$ cat src/rtl/peri_master_if.sv
// Peripheral bus bundle between an initiator and a responder: level strobes
// regw/regr with address and write data out, one-cycle ack and read data back.
interface peri_master_if;
    logic        regw;
    logic        regr;
    logic [31:0] adr;
    logic [31:0] wdata;
    logic        ack;
    logic [31:0] rdat;

    modport master (
        output regw, regr, adr, wdata,
        input  ack, rdat
    );

    modport slave (
        input  regw, regr, adr, wdata,
        output ack, rdat
    );
endinterface

$ cat src/rtl/peri_master.sv
// Initiator for the regw/regr peripheral bus: one CPU load/store at a time.
// Optional REQ timeout abort is built when PERI_MST_TIMEOUT_EN is defined.
//
//   state | meaning
//   IDLE  | ready for a CPU request; strobes low
//   REQ   | strobe held, waiting for ack (or timeout)
//   GAP   | one cycle with strobes low so the next strobe is a fresh edge
module peri_master #(
    parameter int TIMEOUT = 16,
    parameter int TO_W    = 8
) (
    input  logic          clk,
    input  logic          rstz,
    input  logic          cpu_req,
    input  logic          cpu_we,
    input  logic [31:0]   cpu_adr,
    input  logic [31:0]   cpu_wdata,
    output logic          cpu_ready,
    output logic          cpu_done,
    output logic          cpu_err,
    output logic [31:0]   cpu_rdata,
    peri_master_if.master bus
);

    typedef enum logic [1:0] {
        IDLE = 2'd0,
        REQ  = 2'd1,
        GAP  = 2'd2
    } state_t;

    if (TIMEOUT < 2 || TIMEOUT > (2 ** TO_W) - 1) begin : g_bad_timeout
        $error("peri_master: TIMEOUT does not fit the TO_W counter");
    end

    state_t      state_q, state_d;
    logic        regw_q, regw_d;
    logic        regr_q, regr_d;
    logic [31:0] adr_q, adr_d;
    logic [31:0] wdata_q, wdata_d;
    logic        done_q, done_d;
    logic [31:0] rdata_q, rdata_d;
`ifdef PERI_MST_TIMEOUT_EN
    logic            err_q, err_d;
    logic [TO_W-1:0] cnt_q, cnt_d;
`endif

    always_ff @(posedge clk or negedge rstz) begin
        if (!rstz) begin
            state_q <= IDLE;
            regw_q  <= 1'b0;
            regr_q  <= 1'b0;
            adr_q   <= '0;
            wdata_q <= '0;
            done_q  <= 1'b0;
            rdata_q <= '0;
`ifdef PERI_MST_TIMEOUT_EN
            err_q   <= 1'b0;
            cnt_q   <= '0;
`endif
        end else begin
            state_q <= state_d;
            regw_q  <= regw_d;
            regr_q  <= regr_d;
            adr_q   <= adr_d;
            wdata_q <= wdata_d;
            done_q  <= done_d;
            rdata_q <= rdata_d;
`ifdef PERI_MST_TIMEOUT_EN
            err_q   <= err_d;
            cnt_q   <= cnt_d;
`endif
        end
    end

    always_comb begin
        state_d = state_q;
        regw_d  = regw_q;
        regr_d  = regr_q;
        adr_d   = adr_q;
        wdata_d = wdata_q;
        done_d  = 1'b0;
        rdata_d = rdata_q;
`ifdef PERI_MST_TIMEOUT_EN
        err_d   = err_q;
        cnt_d   = cnt_q;
`endif
        case (state_q)
            IDLE: begin
                if (cpu_req) begin
                    adr_d   = cpu_adr;
                    wdata_d = cpu_wdata;
                    regw_d  = cpu_we;
                    regr_d  = !cpu_we;
`ifdef PERI_MST_TIMEOUT_EN
                    cnt_d   = '0;
`endif
                    state_d = REQ;
                end
            end
            REQ: begin
`ifdef PERI_MST_TIMEOUT_EN
                cnt_d = cnt_q + TO_W'(1);
`endif
                // ack takes priority over an expiry landing on the same cycle
                if (bus.ack) begin
                    regw_d  = 1'b0;
                    regr_d  = 1'b0;
                    done_d  = 1'b1;
`ifdef PERI_MST_TIMEOUT_EN
                    err_d   = 1'b0;
`endif
                    if (regr_q) begin
                        rdata_d = bus.rdat;
                    end
                    state_d = GAP;
                end
`ifdef PERI_MST_TIMEOUT_EN
                else if (cnt_q == TO_W'(TIMEOUT - 1)) begin
                    regw_d  = 1'b0;
                    regr_d  = 1'b0;
                    done_d  = 1'b1;
                    err_d   = 1'b1;
                    if (regr_q) begin
                        rdata_d = '0;
                    end
                    state_d = GAP;
                end
`endif
            end
            GAP: begin
                state_d = IDLE;
            end
            default: begin
                state_d = IDLE;
            end
        endcase
    end

    assign cpu_ready = (state_q == IDLE);
    assign cpu_done  = done_q;
    assign cpu_rdata = rdata_q;
`ifdef PERI_MST_TIMEOUT_EN
    assign cpu_err   = err_q;
`else
    assign cpu_err   = 1'b0;
`endif

    assign bus.regw  = regw_q;
    assign bus.regr  = regr_q;
    assign bus.adr   = adr_q;
    assign bus.wdata = wdata_q;

endmodule

$ cat src/flat_wrapper.sv
// flat-port wrapper written by rule: the top's interface ports become plain ports
module peri_master_flat 
#(
    parameter int TIMEOUT = 16,
    parameter int TO_W    = 8
)
  (clk, rstz, cpu_req, cpu_we, cpu_adr, cpu_wdata, cpu_ready, cpu_done, cpu_err, cpu_rdata, bus_regw, bus_regr, bus_adr, bus_wdata, bus_ack, bus_rdat);
  peri_master_if bus_i ();
  input  logic clk;
  input  logic rstz;
  input  logic cpu_req;
  input  logic cpu_we;
  input  logic [31:0] cpu_adr;
  input  logic [31:0] cpu_wdata;
  output logic cpu_ready;
  output logic cpu_done;
  output logic cpu_err;
  output logic [31:0] cpu_rdata;
  output wire logic [$bits(bus_i.regw)-1:0] bus_regw;
  output wire logic [$bits(bus_i.regr)-1:0] bus_regr;
  output wire logic [$bits(bus_i.adr)-1:0] bus_adr;
  output wire logic [$bits(bus_i.wdata)-1:0] bus_wdata;
  input wire logic [$bits(bus_i.ack)-1:0] bus_ack;
  input wire logic [$bits(bus_i.rdat)-1:0] bus_rdat;
  assign bus_regw = bus_i.regw;
  assign bus_regr = bus_i.regr;
  assign bus_adr = bus_i.adr;
  assign bus_wdata = bus_i.wdata;
  assign bus_i.ack = bus_ack;
  assign bus_i.rdat = bus_rdat;
  peri_master #(.TIMEOUT(TIMEOUT), .TO_W(TO_W)) u_core (.clk(clk), .rstz(rstz), .cpu_req(cpu_req), .cpu_we(cpu_we), .cpu_adr(cpu_adr), .cpu_wdata(cpu_wdata), .cpu_ready(cpu_ready), .cpu_done(cpu_done), .cpu_err(cpu_err), .cpu_rdata(cpu_rdata), .bus(bus_i));
endmodule
$ cat config.mk
export PLATFORM = asap7
export DESIGN_NAME = peri_master_flat
export DESIGN_NICKNAME = d
export VERILOG_FILES = /design/src/rtl/peri_master_if.sv /design/src/rtl/peri_master.sv /design/src/flat_wrapper.sv
export SDC_FILE = /design/constraint.sdc
export NUM_CORES = 1
export LEC_CHECK = 0
export BUFFER_PORTS_ARGS = -buffer_cell BUFx3_ASAP7_75t_R
export CAP_MARGIN = 30
export CORE_ASPECT_RATIO = 1.4
export CORE_MARGIN = 1.5
export CORE_UTILIZATION = 40
export CORNER = TC
export DETAILED_ROUTE_END_ITERATION = 8
export PLACE_DENSITY = 0.73
export SLEW_MARGIN = 20
export SYNTH_ARGS = -nofsm -noshare
export SYNTH_HDL_FRONTEND = slang
export SYNTH_SLANG_ARGS = --single-unit
$ cat constraint.sdc
# times in ps, capacitances in fF
create_clock -name clk -period 295 [get_ports clk]
set_clock_uncertainty 10 [all_clocks]
set_input_delay 59 -clock clk [delete_from_list [all_inputs] [get_ports clk]]
set_output_delay 59 -clock clk [all_outputs]
set_load 2 [all_outputs]
==> reports/qor.csv, run 1 <==
stage,metric,value,unit
worst_setup_path,data required time at the worst endpoint,226,ps
placed_design,IO Port Bufs,200,
floorplanning,number of I/O pins,202,
sta,"Hold Vio Cnt, Final",0,
floorplanning,core area,164.9,um^2
global_routing,GRT overflow,0,
sta,Pins Over Slew Limit,0,
detailed_routing,remaining antenna violation count,0,
sta,minimum clock period,286.1,ps
run,Max Cap Violations,0,
logic_synthesis,cells after synthesis,444,
finish,Final nets,913,
worst_setup_path,Critical Path Source Type,flop,
sta,top achievable clock speed,3495,MHz
logic_synthesis,Yosys top cell area share,0.5716,
cts,clock tree from TritonCTS,done,
logic_synthesis,synth cell count leaders,"INVx1 (102), DFFASRHQNx1 (101), NOR2x1 (65)",
sta,setup repair after global routing missed its margin,false,
logic_synthesis,area of the mapped netlist,66.98,um^2
sta,Slew @ Worst Pin,147.9,ps
cts,clock slew at the register clock pins of the worst setup and hold paths,32,ps
worst_setup_path,critical path arrival,217,ps
detailed_routing,total length of routed M3 wires,849,um
power_and_ir_drop,PwrDens,21610,nW/um^2
worst_setup_path,type of the worst setup path,reg2out,
logic_synthesis,top-count cell post-synth,INVx1,
cts,CTS HTree Levels,3,
floorplanning,x dimension of the die,13.94,um
logic_synthesis,#FFs+latches synth,101,
cts,CTS Buffer Depth,2,
finish,"Area growth, synth to finish",46.06,%
power_and_ir_drop,static leakage,68.43,nW
min_path,class of the most critical hold timing path,in2reg,
sta,final period utilization,0.9698,
global_routing,combined global-route utilization of all metal layers,0.07838,
worst_setup_path,Critical Path End Type,output port,
logic_synthesis,top area cells in the synthesized netlist,"DFFASRHQNx1 (57%), NOR2x1 (8.5%), AO21x2 (7.5%)",
outcome,status,finished clean,
floorplanning,full die area,255.2,um^2
logic_synthesis,post-synthesis async set-or-reset flop share,1.000,
worst_setup_path,crit-path max FO,4,
power_and_ir_drop,power after layout,2.114,mW
global_routing,largest net degree at the start of global routing,40,
cts,# clock sinks,101,
cts,clock latency of the later-clocked register in the worst-skew pair,67,ps
logic_synthesis,Yosys top cell by area,DFFASRHQNx1,
detailed_routing,total number of vias,5280,
logic_synthesis,yosys warns,1,
detailed_routing,routed wl M4,199,um
global_routing,vias in the first global route,5304,
sta,headroom to the max-slew limit,0.5379,
power_and_ir_drop,worst IR drop on VDD,7102,uV
logic_synthesis,Synth cell types,23,
placed_design,final HPWL from detailed placement,1288,um
floorplanning,std cell rows,56,
sta,number of failing setup endpoints in the final timing report,0,
detailed_routing,detailed-routing wirelength on M2,546,um
sta,summed negative setup slack over all endpoints,0,ps
detailed_routing,wire length after detailed routing,1675,um
finish,fraction of final layout cells with drive strength greater than 1,0.4431,
cts,root cell of the clock tree,BUFx4,
detailed_routing,DR WL/cell,1.803,um
cts,cts bufs inserted,9,
logic_synthesis,top_reg_cell synth,DFFASRHQNx1,
floorplanning,vertical die dimension,18.31,um
detailed_routing,total DRC errors in the routed layout,0,
finish,antenna diode count,0,
logic_synthesis,average cell area after synthesis,0.1509,um^2
detailed_routing,iteration-0 DRC count of the detailed router,67,
global_routing,wire length of the first global-routing pass,2648,um
floorplanning,initial cell density of the core,0.4061,
placed_design,final weighted congestion in routability-driven placement,0.5534,
detailed_routing,vias per cell,5.684,
logic_synthesis,post-synthesis sequential area ratio,0.5716,
detailed_routing,first-pass iteration count of the detailed router,2,
## cells in the final DEF, fill, tap and decap left out
cell type,instances
NOR2x1,65
BUFx4,11
CKINVDCx6p67,2
AND3x1,2
NAND2x1,1
AO21x2,49
AND3x4,1
BUFx10,2
INVx4,3
BUFx3,210
OA22x2,1
AO21x1,47
AOI21x1,1
OA21x2,3
INVx2,2
AND2x2,1
TIELOx1,1
BUFx6f,10
INVx1,102
INVx6,1
OR4x2,1
BUFx2,65
AND5x1,32
TIEHIx1,101
OAI22x1,2
DFFASRHQNx1,101
## report_power, final
part	switching (mW)	internal [mW]
registers	0.127	0.681
clock network	0.147	0.0834
logic	0.503	0.573
## final timing paths
path                                                   from                          endpoint  slack (ps)  cells after the start
setup / recovery              u_core.state_q[1]$_DFFE_PN0P_                         cpu_ready           9                      3
hold / removal                                      bus_ack     u_core.state_q[0]$_DFFE_PN0P_           5                      3
setup reg to reg              u_core.state_q[1]$_DFFE_PN0P_   u_core.cpu_rdata[3]$_DFFE_PN0P_           9                      5
hold reg to reg            u_core.cpu_rdata[10]$_DFFE_PN0P_  u_core.cpu_rdata[10]$_DFFE_PN0P_          49                      1
max in group asynchronous                              rstz    u_core.bus.adr[18]$_DFFE_PN0P_         166                      3
min in group asynchronous                              rstz  u_core.bus.wdata[15]$_DFFE_PN0P_           9                      2
## cell families after synthesis
| group | count (synthesis) | synth area share |
|---|---|---|
| and+or+nand+nor | 103 | 0.1506 |
| other | 2 | 0.001306 |
| DFF | 101 | 0.5716 |
| AOI/OAI and AO/OA | 103 | 0.1489 |
| buffers and inverters | 135 | 0.1276 |
## state kept, by name (all words and copies together) (netlist names)
name and flops:
u_core.bus.regw 1, u_core.bus.wdata 32, u_core.bus.regr 1, u_core.state_q 2, u_core.cpu_rdata 32, u_core.cpu_done 1, u_core.bus.adr 32
## critical path: stages, from the launching register on
cell and delay, ps:
DFFASRHQNx1 78, BUFx10 33, AND2x2 20, BUFx3 19
## area by class of cell
type,instances,area (um^2)
clock buffer,10,1.123
fill,824,67.10
tie,102,4.461
tap,112,3.266
inverter,104,4.578
timing repair buffer,288,24.98
clock inverter,6,1.079
sequential,101,38.29
multi-input combinational,206,20.06
## layer usage
metal	global-route usage	vias to the layer above	share of wire
M1	-	2039	-
M2	0.1485	2773	0.33
M3	0.1646	363	0.51
M4	0.04270	105	0.12
M5	0.02744	0	0.048
M6	0	0	0
M7	0	-	0
## timing repair
| item | in CTS | in global routing |
|---|---|---|
| hold buffers | 65 | 0 |
| resized for setup | 1 | 3 |
| gates cloned | 0 | 2 |
| setup buffers | 2 | 3 |
| endpoints found under the hold margin | 97 | 0 |
| endpoints found under the setup margin | 2 | 2 |
## stage by stage
stage,util,instances,instance area [um^2],setup slack [ps],hold WS [ps]
after global placement,0.5461,841,90.08,30.08,48.82
after global routing,0.5932,929,97.83,0.7773,1.418
final,0.5932,929,97.83,8.900,5.106
after CTS,0.5895,924,97.22,1.105,2.942
after detailed placement,0.5461,841,90.08,28.63,49.22
after floorplan,-,544,71.35,71.25,27.84
(Power assumes the default switching activity.)
==> run 2: changes to the inputs <==
--- a/config.mk
+++ b/config.mk
@@ -6,12 +6,14 @@
 export NUM_CORES = 1
 export LEC_CHECK = 0
 export BUFFER_PORTS_ARGS = -buffer_cell BUFx3_ASAP7_75t_R
-export CAP_MARGIN = 30
+export CAP_MARGIN = 20
 export CORE_ASPECT_RATIO = 1.4
 export CORE_MARGIN = 1.5
 export CORE_UTILIZATION = 40
 export CORNER = TC
 export DETAILED_ROUTE_END_ITERATION = 8
+export HOLD_SLACK_MARGIN = 10.0
+export MAX_ROUTING_LAYER = M5
 export PLACE_DENSITY = 0.73
 export SLEW_MARGIN = 20
 export SYNTH_ARGS = -nofsm -noshare
==> run 2 against run 1 <==
Compared with the run above:
- flip-flop and latch count did not move
- fmax fell by 0.35%
- worst hold slack improved by 8.4 ps
- first-iteration DRC count rose by 61%
- non-clock buffer count rose by 26
- largest power group unchanged
- critical path type unchanged
==> reports/qor.csv, run 2 (synthesis gave the netlist of run 1 again) <==
stage,metric,value,unit,change
outcome,status,finished clean,,
global_routing,largest net degree at the start of global routing,40,,unchanged
detailed_routing,remaining antenna violation count,0,,unchanged
sta,final period utilization,0.9732,,+0.003375
finish,Final nets,939,,+2.8%
finish,most common library cell in the layout ignoring fill and taps,BUFx3,,
detailed_routing,vias per cell,5.583,,-1.8%
placed_design,# placed instances,840,,-0.12%
placed_design,final weighted congestion in routability-driven placement,0.6160,,+11%
worst_setup_path,list of cells traversed by the critical path,"BUFx10, AND2x2, BUFx3",,
detailed_routing,DR WL/cell,1.787,um,-0.86%
worst_setup_path,Critical Path End Type,output port,,
sta,number of failing setup endpoints in the final timing report,0,,unchanged
floorplanning,core area,164.9,um^2,unchanged
sta,"Hold Vio Cnt, Final",0,,unchanged
detailed_routing,total number of vias,5332,,+0.98%
cts,CTS Buffer Depth,2,,unchanged
detailed_routing,total DRC errors in the routed layout,0,,unchanged
finish,"Area growth, synth to finish",48.98,%,
sta,minimum clock period,287.1,ps,+0.9957 ps
floorplanning,full die area,255.2,um^2,unchanged
power_and_ir_drop,worst IR drop on VDD,8190,uV,+15%
worst_setup_path,data required time at the worst endpoint,226,ps,about the same
power_and_ir_drop,PwrDens,21290,nW/um^2,-1.5%
detailed_routing,wire length after detailed routing,1707,um,+1.9%
placed_design,final HPWL from detailed placement,1276,um,-0.96%
global_routing,combined global-route utilization of all metal layers,0.1020,,+0.02358
floorplanning,number of I/O pins,202,,unchanged
floorplanning,vertical die dimension,18.31,um,unchanged
global_routing,vias in the first global route,5340,,+0.68%
detailed_routing,first-pass iteration count of the detailed router,4,,+2
run,Max Cap Violations,0,,unchanged
global_routing,GRT overflow,0,,unchanged
placed_design,IO Port Bufs,200,,unchanged
floorplanning,initial cell density of the core,0.4061,,unchanged
placed_design,post-place instance area,90.05,um^2,about the same
cts,# clock sinks,101,,unchanged
floorplanning,std cell rows,56,,unchanged
finish,antenna diode count,0,,unchanged
global_routing,wire length of the first global-routing pass,2631,um,-0.64%
worst_setup_path,critical path arrival,218,ps,about the same
worst_setup_path,CP max stage cell,DFFASRHQNx1,,
finish,fraction of final layout cells with drive strength greater than 1,0.4603,,+0.01718
cts,cts bufs inserted,9,,unchanged
cts,clock slew at the register clock pins of the worst setup and hold paths,32,ps,about the same
sta,Slew @ Worst Pin,137.2,ps,-10.64 ps
detailed_routing,total length of routed M3 wires,838,um,-1.3%
sta,summed negative setup slack over all endpoints,0,ps,unchanged
sta,headroom to the max-slew limit,0.5711,,+0.03324
cts,root cell of the clock tree,BUFx4,,
finish,design area,99.79,um^2,+2.0%
worst_setup_path,Critical Path Source Type,flop,,
floorplanning,x dimension of the die,13.94,um,unchanged
cts,clock tree from TritonCTS,done,,
detailed_routing,detailed-routing wirelength on M2,589,um,+7.9%
worst_setup_path,crit-path max FO,4,,unchanged
sta,top achievable clock speed,3483,MHz,-0.35%
worst_setup_path,delay contributed by the slowest stage of the critical path,78,ps,about the same
worst_setup_path,cell class contributing the biggest share of worst-path delay,flip-flops,,
detailed_routing,iteration-0 DRC count of the detailed router,108,,+61%
worst_setup_path,type of the worst setup path,reg2out,,
finish,fin cells,955,,+2.8%
finish,"commonest non-fill, non-tap cells in the layout","BUFx3 (210), INVx1 (102), DFFASRHQNx1 (101), TIEHIx1 (101), BUFx2 (90)",,
power_and_ir_drop,static leakage,70.41,nW,+2.9%
cts,CTS HTree Levels,3,,unchanged
sta,Pins Over Slew Limit,0,,unchanged
min_path,class of the most critical hold timing path,in2reg,,
cts,clock latency of the later-clocked register in the worst-skew pair,66,ps,about the same
worst_setup_path,Buf/Inv on CP,2,,unchanged
detailed_routing,routed wl M4,181,um,-9.0%
## run 2: cell types whose count changed in the layout (fill, tap and decap cells not counted)
cell / before / now
INVx5: 0 / 2
INVx4: 3 / 0
CKINVDCx5p33: 0 / 1
BUFx6f: 10 / 11
BUFx2: 65 / 90
CKINVDCx6p67: 2 / 1
INVx3: 0 / 1
## run 2: through the flow
stage / hold slack [ps] / util / setup slack [ps] / total power [mW]
after global routing: 9.308 / 0.6050 / -0.1816 / 2.206
after CTS: 10.33 / 0.5910 / 0.03189 / 2.119
final: 13.54 / 0.6050 / 7.904 / 2.125
after detailed placement: 48.99 / 0.5460 / 26.99 / 1.869
after global placement: 48.78 / 0.5460 / 30.24 / 1.853
after floorplan: 27.84 / - / 71.25 / 1.485
## run 2: worst register-to-register path: stages, from the launching register on
cell and delay, ps:
DFFASRHQNx1 76, BUFx10 31, BUFx6f 16, INVx1 7, OR4x2 84, AO21x2 53
## run 2: per-layer routing
metal	part of all wire	GRT usage	vias to the layer above
M7	0	-	-
M6	0	-	0
M5	0.057	0.03116	0
M4	0.11	0.03357	103
M3	0.49	0.1579	352
M2	0.35	0.1612	2786
M1	-	-	2091
## run 2: path summary, 6_finish.rpt
kind,start,end,slack [ps],cells past startpoint
setup / recovery,u_core.state_q[1]$_DFFE_PN0P_,cpu_ready,8,3
hold / removal,cpu_adr[5],u_core.bus.adr[5]$_DFFE_PN0P_,14,3
setup reg to reg,u_core.state_q[1]$_DFFE_PN0P_,u_core.cpu_rdata[19]$_DFFE_PN0P_,13,5
hold reg to reg,u_core.cpu_rdata[10]$_DFFE_PN0P_,u_core.cpu_rdata[10]$_DFFE_PN0P_,48,1
max in group asynchronous,rstz,u_core.cpu_rdata[1]$_DFFE_PN0P_,163,4
min in group asynchronous,rstz,u_core.bus.wdata[16]$_DFFE_PN0P_,26,3
## run 2: layout make-up
class	instances	area (um^2)
fill	785	65.14
sequential	101	38.29
timing repair buffer	314	26.94
multi-input combinational	206	20.06
inverter	104	4.578
tie	102	4.461
tap	112	3.266
clock buffer	10	1.123
clock inverter	6	1.064
## run 2: power by group
| group | total [mW] | switching, mW | leakage, nW | internal, mW |
|---|---|---|---|---|
| logic | 1.09 | 0.504 | 51.1 | 0.581 |
| clock network | 0.231 | 0.147 | 2.19 | 0.0835 |
| registers | 0.809 | 0.129 | 17.1 | 0.681 |
## run 2: timing repair
item / 4_1_cts / 5_1_grt
hold buffers: 69 / 21
gates resized for setup: 1 / 3
setup buffers: 2 / 5
gates cloned: 0 / 2
endpoints found under the hold margin: 100 / 22
endpoints found under the setup margin: 2 / 2
